File: config.mk
export PLATFORM = ihp-sg13g2
export DESIGN_NAME = alu_mult_ctrl
export DESIGN_NICKNAME = d
export VERILOG_FILES = /design/src/rtl/alu_pkg.sv /design/src/rtl/alu.sv /design/src/rtl/alu_mult_ctrl.sv
export SDC_FILE = /design/constraint.sdc
export NUM_CORES = 1
export LEC_CHECK = 0
export BUFFER_PORTS_ARGS = -buffer_cell sg13g2_buf_2
export CAP_MARGIN = 20
export CORE_ASPECT_RATIO = 1.4
export CORE_MARGIN = 25
export CORE_UTILIZATION = 60
export DETAILED_ROUTE_END_ITERATION = 16
export GPL_ROUTABILITY_DRIVEN = 0
export PLACE_DENSITY = 0.87
export SLEW_MARGIN = 20
export SYNTH_ARGS = -nofsm -noshare
export SYNTH_HDL_FRONTEND = slang
export SYNTH_SLANG_ARGS = --single-unit
File: constraint.sdc
create_clock -name clk -period 6.7 [get_ports clk]
set_input_delay 1.005 -clock clk [delete_from_list [all_inputs] [get_ports clk]]
set_output_delay 1.005 -clock clk [all_outputs]
set_load 0.005 [all_outputs]
File: src/rtl/alu_pkg.sv
// Shared ALU definitions: operation codes and the multiplier controller state type.
package alu_pkg;
   localparam int ALU_WIDTH = 32;

   localparam logic [2:0] ALU_AND = 3'b000;
   localparam logic [2:0] ALU_OR  = 3'b001;
   localparam logic [2:0] ALU_ADD = 3'b010;
   localparam logic [2:0] ALU_SUB = 3'b110;
   localparam logic [2:0] ALU_SLT = 3'b111;

   typedef enum logic [1:0] {
      IDLE = 2'd0,
      RUN  = 2'd1,
      DONE = 2'd2
   } mult_state_e;
endpackage

File: src/rtl/alu.sv
// Existing 32-bit ALU: AND/OR/ADD/SUB/SLT with unsigned carry, signed overflow and zero flags.
module alu
   import alu_pkg::*;
(
   input  logic [31:0] A,
   input  logic [31:0] B,
   input  logic [2:0]  ALUop,
   output logic        Overflow,
   output logic        CarryOut,
   output logic        Zero,
   output logic [31:0] Result
);
   logic        sub;
   logic [31:0] b_op;
   logic [32:0] sum;

   always_comb begin
      sub      = (ALUop == ALU_SUB) || (ALUop == ALU_SLT);
      b_op     = sub ? ~B : B;
      sum      = {1'b0, A} + {1'b0, b_op} + {32'd0, sub};
      CarryOut = sum[32];
      Overflow = (A[31] == b_op[31]) && (sum[31] != A[31]);
      case (ALUop)
         ALU_AND: Result = A & B;
         ALU_OR:  Result = A | B;
         ALU_ADD: Result = sum[31:0];
         ALU_SUB: Result = sum[31:0];
         ALU_SLT: Result = {31'd0, sum[31] ^ Overflow};
         default: Result = 32'd0;
      endcase
      Zero = (Result == 32'd0);
   end
endmodule

File: src/rtl/alu_mult_ctrl.sv
// Shift-add unsigned multiplier controller using the shared ALU as its adder.
// Optional MULT_EARLY_TERM_EN: zero operands skip straight to DONE.
module alu_mult_ctrl
   import alu_pkg::*;
#(
   parameter int WIDTH = 32
) (
   input  logic             clk,
   input  logic             rst,
   input  logic             in_valid,
   output logic             in_ready,
   input  logic [WIDTH-1:0] in_a,
   input  logic [WIDTH-1:0] in_b,
   output logic             out_valid,
   input  logic             out_ready,
   output logic [WIDTH-1:0] out_hi,
   output logic [WIDTH-1:0] out_lo,
   output logic             busy
);
   localparam int CNT_W = $clog2(WIDTH);

   mult_state_e      state, next_state;
   logic [WIDTH-1:0] mcand, hi, lo;
   logic [CNT_W-1:0] cnt;
   logic [WIDTH-1:0] alu_result;
   logic             alu_carry;
   logic             alu_ovf_unused, alu_zero_unused;
   logic             accept, last_iter, early_zero;

`ifdef MULT_EARLY_TERM_EN
   assign early_zero = (in_a == '0) || (in_b == '0);
`else
   assign early_zero = 1'b0;
`endif

   alu u_alu (hi, mcand, ALU_ADD, alu_ovf_unused, alu_carry, alu_zero_unused, alu_result);

   assign accept    = (state == IDLE) && in_valid;
   assign last_iter = (cnt == CNT_W'(WIDTH - 1));

   always_ff @(posedge clk or posedge rst) begin
      if (rst) state <= IDLE;
      else     state <= next_state;
   end

   always_comb begin
      next_state = state;
      case (state)
         IDLE:    if (in_valid) next_state = early_zero ? DONE : RUN;
         RUN:     if (last_iter) next_state = DONE;
         DONE:    if (out_ready) next_state = IDLE;
         default: next_state = IDLE;
      endcase
   end

   // {hi,lo} shifts right each iteration; the adder carry becomes hi's new MSB
   always_ff @(posedge clk or posedge rst) begin
      if (rst) begin
         mcand <= '0;
         hi    <= '0;
         lo    <= '0;
         cnt   <= '0;
      end else if (accept) begin
         mcand <= in_a;
         hi    <= '0;
         lo    <= early_zero ? '0 : in_b;
         cnt   <= '0;
      end else if (state == RUN) begin
         if (lo[0]) begin
            hi <= {alu_carry, alu_result[WIDTH-1:1]};
            lo <= {alu_result[0], lo[WIDTH-1:1]};
         end else begin
            hi <= {1'b0, hi[WIDTH-1:1]};
            lo <= {hi[0], lo[WIDTH-1:1]};
         end
         cnt <= cnt + 1'b1;
      end
   end

   assign in_ready  = (state == IDLE) & ~rst;
   assign out_valid = (state == DONE);
   assign busy      = (state != IDLE);
   assign out_hi    = (state == DONE) ? hi : '0;
   assign out_lo    = (state == DONE) ? lo : '0;
endmodule

File: ihp-sg13g2_excerpts/config.mk
# Some lines of ihp-sg13g2/config.mk
# A value set with ?= is a default, which the design's own settings replace.
export DONT_USE_CELLS += \
sg13g2_lgcp_1 \
sg13g2_sighold \
sg13g2_slgcp_1 \
sg13g2_dfrbp_2
export MIN_ROUTING_LAYER    ?= Metal2
export MAX_ROUTING_LAYER    ?= Metal5
File: ihp-sg13g2_excerpts/tech.lef
# Some lines of ihp-sg13g2/lef/sg13g2_tech.lef
LAYER Metal1
  TYPE ROUTING ;
  DIRECTION HORIZONTAL ;
  PITCH 0.42 ;
  WIDTH 0.16 ;
END Metal1
LAYER Metal2
  TYPE ROUTING ;
  DIRECTION VERTICAL ;
  PITCH 0.48 ;
  WIDTH 0.20 ;
END Metal2
LAYER Metal3
  TYPE ROUTING ;
  DIRECTION HORIZONTAL ;
  PITCH 0.42 ;
  WIDTH 0.20 ;
END Metal3
LAYER Metal4
  TYPE ROUTING ;
  DIRECTION VERTICAL ;
  PITCH 0.48 ;
  WIDTH 0.20 ;
END Metal4
LAYER Metal5
  TYPE ROUTING ;
  DIRECTION HORIZONTAL ;
  PITCH 0.42 ;
  WIDTH 0.20 ;
END Metal5
# Some lines of ihp-sg13g2/lef/sg13g2_stdcell.lef
SITE CoreSite
  CLASS CORE ;
  SIZE 0.48 BY 3.78 ;
END CoreSite
File: ihp-sg13g2_excerpts/setRC.tcl
# Some lines of ihp-sg13g2/setRC.tcl
# Resistance in kohm and capacitance in pF, per um of wire. Final timing uses extracted values instead.
set_layer_rc -layer Metal2 -resistance 2.53519E-03 -capacitance 1.69121E-04
set_layer_rc -layer Metal3 -resistance 1.54329E-03 -capacitance 1.82832E-04
set_layer_rc -layer Metal4 -resistance 6.31424E-04 -capacitance 1.66454E-04
set_layer_rc -layer Metal5 -resistance 6.84051E-04 -capacitance 8.57431E-05
set_wire_rc -signal -resistance 2.07259E-03 -capacitance 1.73072E-04
set_wire_rc -clock -resistance 2.48603E-03 -capacitance 1.44812E-04
File: ihp-sg13g2_excerpts/cells.lib
/* Excerpt of the cell library that the flow read, with its values unchanged. Cells: for some kinds
   of gate, the type with the most instances after synthesis. Some cells of the worst setup path
   after synthesis are included. Some of that path's arcs have their delay table, with only the
   index points near the path's slews and loads. Everything else is left out. */
/* ihp-sg13g2/lib/sg13g2_stdcell_typ_1p20V_25C.lib */
library (sg13g2_stdcell_typ_1p20V_25C) {
  delay_model : table_lookup;
  capacitive_load_unit (1,pf);
  leakage_power_unit : "1pW";
  time_unit : "1ns";
  voltage_unit : "1V";
  nom_temperature : 25;
  nom_voltage : 1.2;
  operating_conditions (sg13g2_stdcell_typ_1p20V_25C) {
    process : 1;
    temperature : 25;
    voltage : 1.2;
  }
  lu_table_template (TIMING_DELAY_7x7ds1) {
    variable_1 : input_net_transition;
    variable_2 : total_output_net_capacitance;
  }
  cell (sg13g2_and2_1) {
    area : 9.072;
    cell_leakage_power : 137.61;
    pin (X) {
      direction : "output";
      function : "(A*B)";
    }
    pin (A) {
      direction : "input";
      capacitance : 0.00254256;
    }
    pin (B) {
      direction : "input";
      capacitance : 0.00253612;
    }
  }
  cell (sg13g2_dfrbpq_1) {
    area : 48.9888;
    cell_leakage_power : 510.516;
    pin (Q) {
      direction : "output";
      function : "IQ";
    }
    pin (CLK) {
      direction : "input";
      capacitance : 0.00276968;
    }
    pin (D) {
      direction : "input";
      capacitance : 0.00141962;
    }
    pin (RESET_B) {
      direction : "input";
      capacitance : 0.00508666;
    }
    ff (IQ,IQN) {
      clear : "RESET_B'";
      clocked_on : "CLK";
      next_state : "D";
    }
  }
  cell (sg13g2_nand2_1) {
    area : 7.2576;
    cell_leakage_power : 81.2456;
    pin (Y) {
      direction : "output";
      function : "!(A*B)";
    }
    pin (A) {
      direction : "input";
      capacitance : 0.00288593;
    }
    pin (B) {
      direction : "input";
      capacitance : 0.00297812;
    }
  }
  cell (sg13g2_nor2_1) {
    area : 7.2576;
    cell_leakage_power : 82.9235;
    pin (Y) {
      direction : "output";
      function : "!(A+B)";
      timing () {
        related_pin : "A";
        timing_sense : negative_unate;
        timing_type : combinational;
        cell_rise (TIMING_DELAY_7x7ds1) {
          index_1 ("0.0186, 0.0966, 0.174");
          index_2 ("0.001, 0.0234, 0.039");
          values ( \
            "0.0419479, 0.172917, 0.262696", \
            "0.0656106, 0.20404, 0.294121", \
            "0.078468, 0.231196, 0.322426" \
          );
        }
      }
    }
    pin (A) {
      direction : "input";
      capacitance : 0.00304068;
    }
    pin (B) {
      direction : "input";
      capacitance : 0.00291906;
    }
  }
  cell (sg13g2_o21ai_1) {
    area : 9.072;
    cell_leakage_power : 126.64;
    pin (Y) {
      direction : "output";
      function : "!((A1+A2)*B1)";
    }
    pin (A1) {
      direction : "input";
      capacitance : 0.00337155;
    }
    pin (A2) {
      direction : "input";
      capacitance : 0.0033406;
    }
    pin (B1) {
      direction : "input";
      capacitance : 0.00320963;
    }
  }
}
# [Yosys cells after proc, flatten, opt, wreduce, memory -nomap -nowiden]
# Index checks and enable logic that the tools add are counted.
[op_classes] addsub=2 n_eq_ne=6 n_mux=14 bitwise=2 n_reduce_logical=5
[ops] cell="$mux 32" count=8
[ops] cell="$add 32x32->33" count=1
[ops] cell="$mux 5" count=2
[ops] cell="$mux 2" count=3
[ops] cell="$pmux 2 s3" count=1
[ops] cell="$add 5x1->5 const B" count=1
[ops] cell="$eq 5x5->1 const B" count=1
[ops] cell="$ne 2x2->1 const B" count=2
[ops] cell="$reduce_bool 2->1" count=2
[ops] cell="$reduce_and 3->1" count=1
[ops] cell="$eq 2x1->1 const B" count=1
[ops] cell="$eq 2x2->1 const B" count=1
[ops] cell="$logic_not 2->1" count=1
[ops] cell="$ne 2x1->1 const B" count=1
[ops] cell="$and 1x1->1" count=1
[ops] cell="$logic_and 1x1->1" count=1
[ops] cell="$not 1->1" count=1
[totals] ff_bits=103 inputBits=68 out_inout_bits=67 word_cells=34

# [Logic depth before layout (Yosys ltp)]
[depth] word_depth=4 ltp_mapped=16 mapped_depth_nobuf=14

# [Cells and area by module]
# Synthesis repeated with hierarchy kept, for this count alone.
[unflattened] hier_cells=1600 area_unflattened_um2=19908.3
[by_module_without_submodules] module="alu" n_inst=1 cells_per_inst=1100 area_each_um2=10781.3 seq_area_each_um2=0.0
[by_module_without_submodules] module="alu_mult_ctrl" n_inst=1 cells_per_inst=500 area_each_um2=9127.0 seq_area_each_um2=5045.8

# [Least setup slack after synthesis]
# No wires, ideal clock.
[synth_path] kind="input -> output" start="input rst" end="output in_ready" arrival_ps=1064 required_ps=5695 path_slack_ps=4631 stages=1 path_buffers=0 cell_sequence="nor2_1"
[synth_between] elab_chain_len=2
[synth_lines] item="from (decl)" line="alu_mult_ctrl.sv:9" rtl="input logic rst,"
[synth_lines] item="$not 1->1" line="alu_mult_ctrl.sv:80" rtl="assign in_ready = (state == IDLE) & ~rst;"
[synth_lines] item="$and 1x1->1" line="alu_mult_ctrl.sv:80"
[synth_lines] item="to (decl)" line="alu_mult_ctrl.sv:11" rtl="output logic in_ready,"
# No other way between the ends.

# [Final worst setup path]
[layout_path] start="register state[0]" end="output out_lo[31]"
[layout_between] elab_chain_len=2
[layout_lines] item="from (decl)" line="alu_mult_ctrl.sv:22" rtl="mult_state_e state, next_state;"
[layout_lines] item="from (signal assigned)" line="alu_mult_ctrl.sv:43" rtl="else state <= next_state;"
[layout_lines] item="$eq 2x2->1" line="alu_mult_ctrl.sv:84" rtl="assign out_lo = (state == DONE) ? lo : '0;"
[layout_lines] item="$mux 32" line="alu_mult_ctrl.sv:84"
[layout_lines] item="to (decl)" line="alu_mult_ctrl.sv:17" rtl="output logic [WIDTH-1:0] out_lo,"
# No other way between the ends.

# [Use of the excerpt's cells after synthesis]
[synth_cells_by_type] lib_cell="nand2_1" count=114 total_area_um2=827.4
[synth_cells_by_type] lib_cell="dfrbpq_1" count=103 total_area_um2=5045.8
[synth_cells_by_type] lib_cell="o21ai_1" count=71 total_area_um2=644.1
[synth_cells_by_type] lib_cell="and2_1" count=64 total_area_um2=580.6
[synth_cells_by_type] lib_cell="nor2_1" count=59 total_area_um2=428.2
[synth_cells_by_type] lib_cell="other types (27)" count=357 total_area_um2=3941.2
[synth_cells_by_type] lib_cell="all cells" count=768 total_area_um2=11467.3

# [Cell delays on the worst setup path before layout]
# No wires, ideal clock.
[synth_path_start] kind="input -> output" input_arrival_ns=1.0050
[synth_arcs] lib_cell="nor2_1" arc="A -> Y" edge_in_out="fall -> rise" input_transition_ns=0.0000 output_load_pF=0.0050 cell_delay_ns=0.0594
[synth_path_end] arrival_ns=1.0644 required_ns=5.6950 path_slack_ns=4.6306

==> summary.md <==
| Metric | Value |
|---|---|
| CP Class | register to primary output |
| Worst Hold End | lo[18]$_DFFE_PP0P_ |
| TritonCTS Buffers | 17 |
| FF-to-FF path depth | 14 |
| DR vias | around 6000 |
| Post-synthesis area per instance | between 10 and 15 um2 |
| Cts-stage hold buffer count | 0 |
| Fillers | approximately 840 |
| Cts repair resizes | 0 |
| Synth area leaders | dfrbpq_1 44%, nand2_1 7.2%, o21ai_1 5.6% |
| Top-Level Pins | about 140 |
| Hold depth | 2 |
| Tap cell count | 0 |
| # setup viols final | 0 |
| P&R area growth vs syn | 16.9% |
| CTS tree | done |
| Yosys cell types | 32 |
| Syn nets | between 800 and 900 |
| Final min period | ~2.7 ns |
| Vias in the first global route | around 5900 |
| Inst Count DP | a little over 900 |
| Synthesized area | 11500 um2 |
| RSZ-0062 raised after global routing | false |
| Die area | roughly 36000 um2 |
| Setup TNS | 0 ns |
| Total grt overflow | 0 |
| Worst-Margin Slew | about 0.4 ns |
| Finished Cell Area | 13400 um2 |
| H-Tree Depth | 4 |
| Top cell types by occurrence after synthesis | 114 x nand2_1, 103 x dfrbpq_1, 71 x o21ai_1 |
| Detailed Place HPWL | between 20000 and 25000 um |
| Final hold vios | 0 |
| # DRC | 0 |
| Final wirelength | about 26000 um |
| Yosys warning count | 1 |
| Sink Count | a little over 100 |
| Fin crit share | around two fifths |
| Drt initial violations | 533 |
| Hold Startpoint | lo[18]$_DFFE_PP0P_ |
| Max Fclk | roughly 370 MHz |
| Failing checks | fanout limit |
| Share of layout cells above drive strength 1 | between 10% and 20% |
| First-pass GRT wire length | 40700 um |
| Post-DR wirelength/cell | 28.1 um |
| Largest net degree at the start of global routing | 17 |
| Reg-to-Reg Start | mcand[8]$_DFFE_PP0P_ |
| R2r setup slk | 4.06 ns |
| Slew Viols, Final | 0 |
| Crit path max fanout | 8 |
| Final nets | 992 |
| Die height | 214 um |
| Status | finished, violations left |
| Initial core utilization | 62.2% |
| Worst relative slew slack | between 80 and 90% |
| #FFs+latches synth | 103 |
| Clock buffer depth | 2 |
| Core area | 18400 um2 |
| Top_reg_cell synth | dfrbpq_1 |
| Die extent in x | 167 um |
| Worst Setup Start Kind | register |
| Worst min path class | register to register |
| Data arrival, critical path | 1.68 ns |
| Max Cap Viol | 0 |
| Synth Instances | between 700 and 800 |
| ANT cells | 0 |
| Antenna violations before repair | 0 |
| Post-placement cell area | 12600 um2 |
| Top-count cell post-synth | nand2_1 |
| VDD IR max | between 3000 and 4000 uV |
| Routed vias/inst | approximately 6.5 |
| I/O Buffers | around 130 |
| Clock-pin slew on the worst setup and hold paths | ~0.03 ns |
| ANT nets after route | 0 |
| Drt pass-1 iters | 4 |
| Post-synth top area cell | dfrbpq_1 |
| Area share of the largest cell type after synthesis | roughly 44% |
| Reg-to-Reg End | hi[30]$_DFFE_PP0P_ |
| CP endpoint kind | primary output |
| Num rows | 42 |
| Finished Layout Cells | approximately 930 |
| Skew-Pair Late Insertion Delay | roughly 0.30 ns |
| Post-CTS Setup Repair Bufs | 0 |
| Skew final | 0.00630 ns |
| Global Route Usage Sum | around 9.9% |
| Leakage | 0.407 uW |
| Power per cell area | between 200 and 250 nW/um2 |
| Seq/Total Area, Yosys | 44.0% |
| Tot Pwr | approximately 3300 uW |
| Req. time, crit path | ~5.7 ns |
| Max-fanout violation count | 1 |
| Clock Root Buffer | buf_8 |
==> per-layer routing <==
metal	up-vias	GRT usage, %	routed length [um]
Metal4	10	0.467	1590
Metal2	2766	26.6	13700
Metal5	-	0	87
Metal3	289	14.0	10800
Metal1	2997	-	-
==> placed cells by master, fill, tap and decap left out, types with 2 or more instances in the layout <==
master	instances
nor2_1	59
xor2_1	29
or2_1	10
dfrbpq_1	103
and3_1	3
nor3_1	14
buf_16	16
nor3_2	2
nor4_1	6
mux2_1	26
nand3_1	38
nand4_1	10
nand2b_1	9
and2_1	64
buf_2	134
a21oi_1	19
nand3b_1	11
nor2b_1	3
xnor2_1	27
buf_1	68
a22oi_1	40
nand2_1	114
nor4_2	2
a21o_1	7
o21ai_1	71
inv_1	32
a221oi_1	7
nand2_2	2
==> report_power, final <==
| group | switching [uW] | total (uW) | internal [uW] |
|---|---|---|---|
| logic | 662 | 1190 | 532 |
| registers | 239 | 1530 | 1290 |
| clock network | 180 | 542 | 361 |
| total | 1080 | 3260 | 2180 |
==> through the flow <==
step                      hold slack, ns  setup slack, ns  utilization (%)
after CTS                          0.299             4.02             72.7
after global routing               0.319             3.89             72.7
after floorplan                    0.271             3.72                -
after global placement             0.283             4.33             68.4
final                              0.301             4.01             72.7
after detailed placement           0.290             4.17             68.4
==> critical path: stages (launching register included) <==
cell	delay, ns
dfrbpq_1	0.19
nand2b_1	0.22
inv_1	0.12
buf_1	0.16
buf_1	0.20
buf_1	0.15
buf_1	0.15
and2_1	0.12
buf_2	0.08
==> registers in the layout, summed over array words and instances, names as in the netlist <==
| name | flops |
|---|---|
| lo | 32 |
| state | 2 |
| cnt | 5 |
| mcand | 32 |
| hi | 32 |
==> worst max-delay path by stage <==
stage	startpoint	to
after global placement	mcand[8]$_DFFE_PP0P_	hi[30]$_DFFE_PP0P_
after detailed placement	mcand[8]$_DFFE_PP0P_	hi[30]$_DFFE_PP0P_
final	state[0]$_DFFE_PP0P_	out_lo[31]
after CTS	state[0]$_DFFE_PP0P_	out_lo[26]
after floorplan	rst	cnt[0]$_DFFE_PP0P_
after global routing	state[1]$_DFFE_PP0P_	out_lo[26]
==> layout make-up <==
cell class                      instances  area (um2)  area share, %
Clock buffer                           17         749           5.59
Clock inverter                          9        49.0          0.365
Inverter                               23         125          0.934
Multi-Input combinational cell        577        5730           42.7
Sequential cell                       103        5050           37.6
Timing Repair Buffer                  202        1710           12.7
==> kinds of logic (layout without fill, tap and decap cells) <==
family	after synthesis	in the layout	share of synthesized area (%)
AND/OR/NAND/NOR	351	351	26.2
AO/OA/AOI/OAI	144	144	12.6
flip-flops	103	103	44.0
buffers and inverters	88	251	6.03
XOR/XNOR	56	56	7.09
multiplexers	26	26	4.11
No activity file was read; power rests on OpenSTA's default activity.
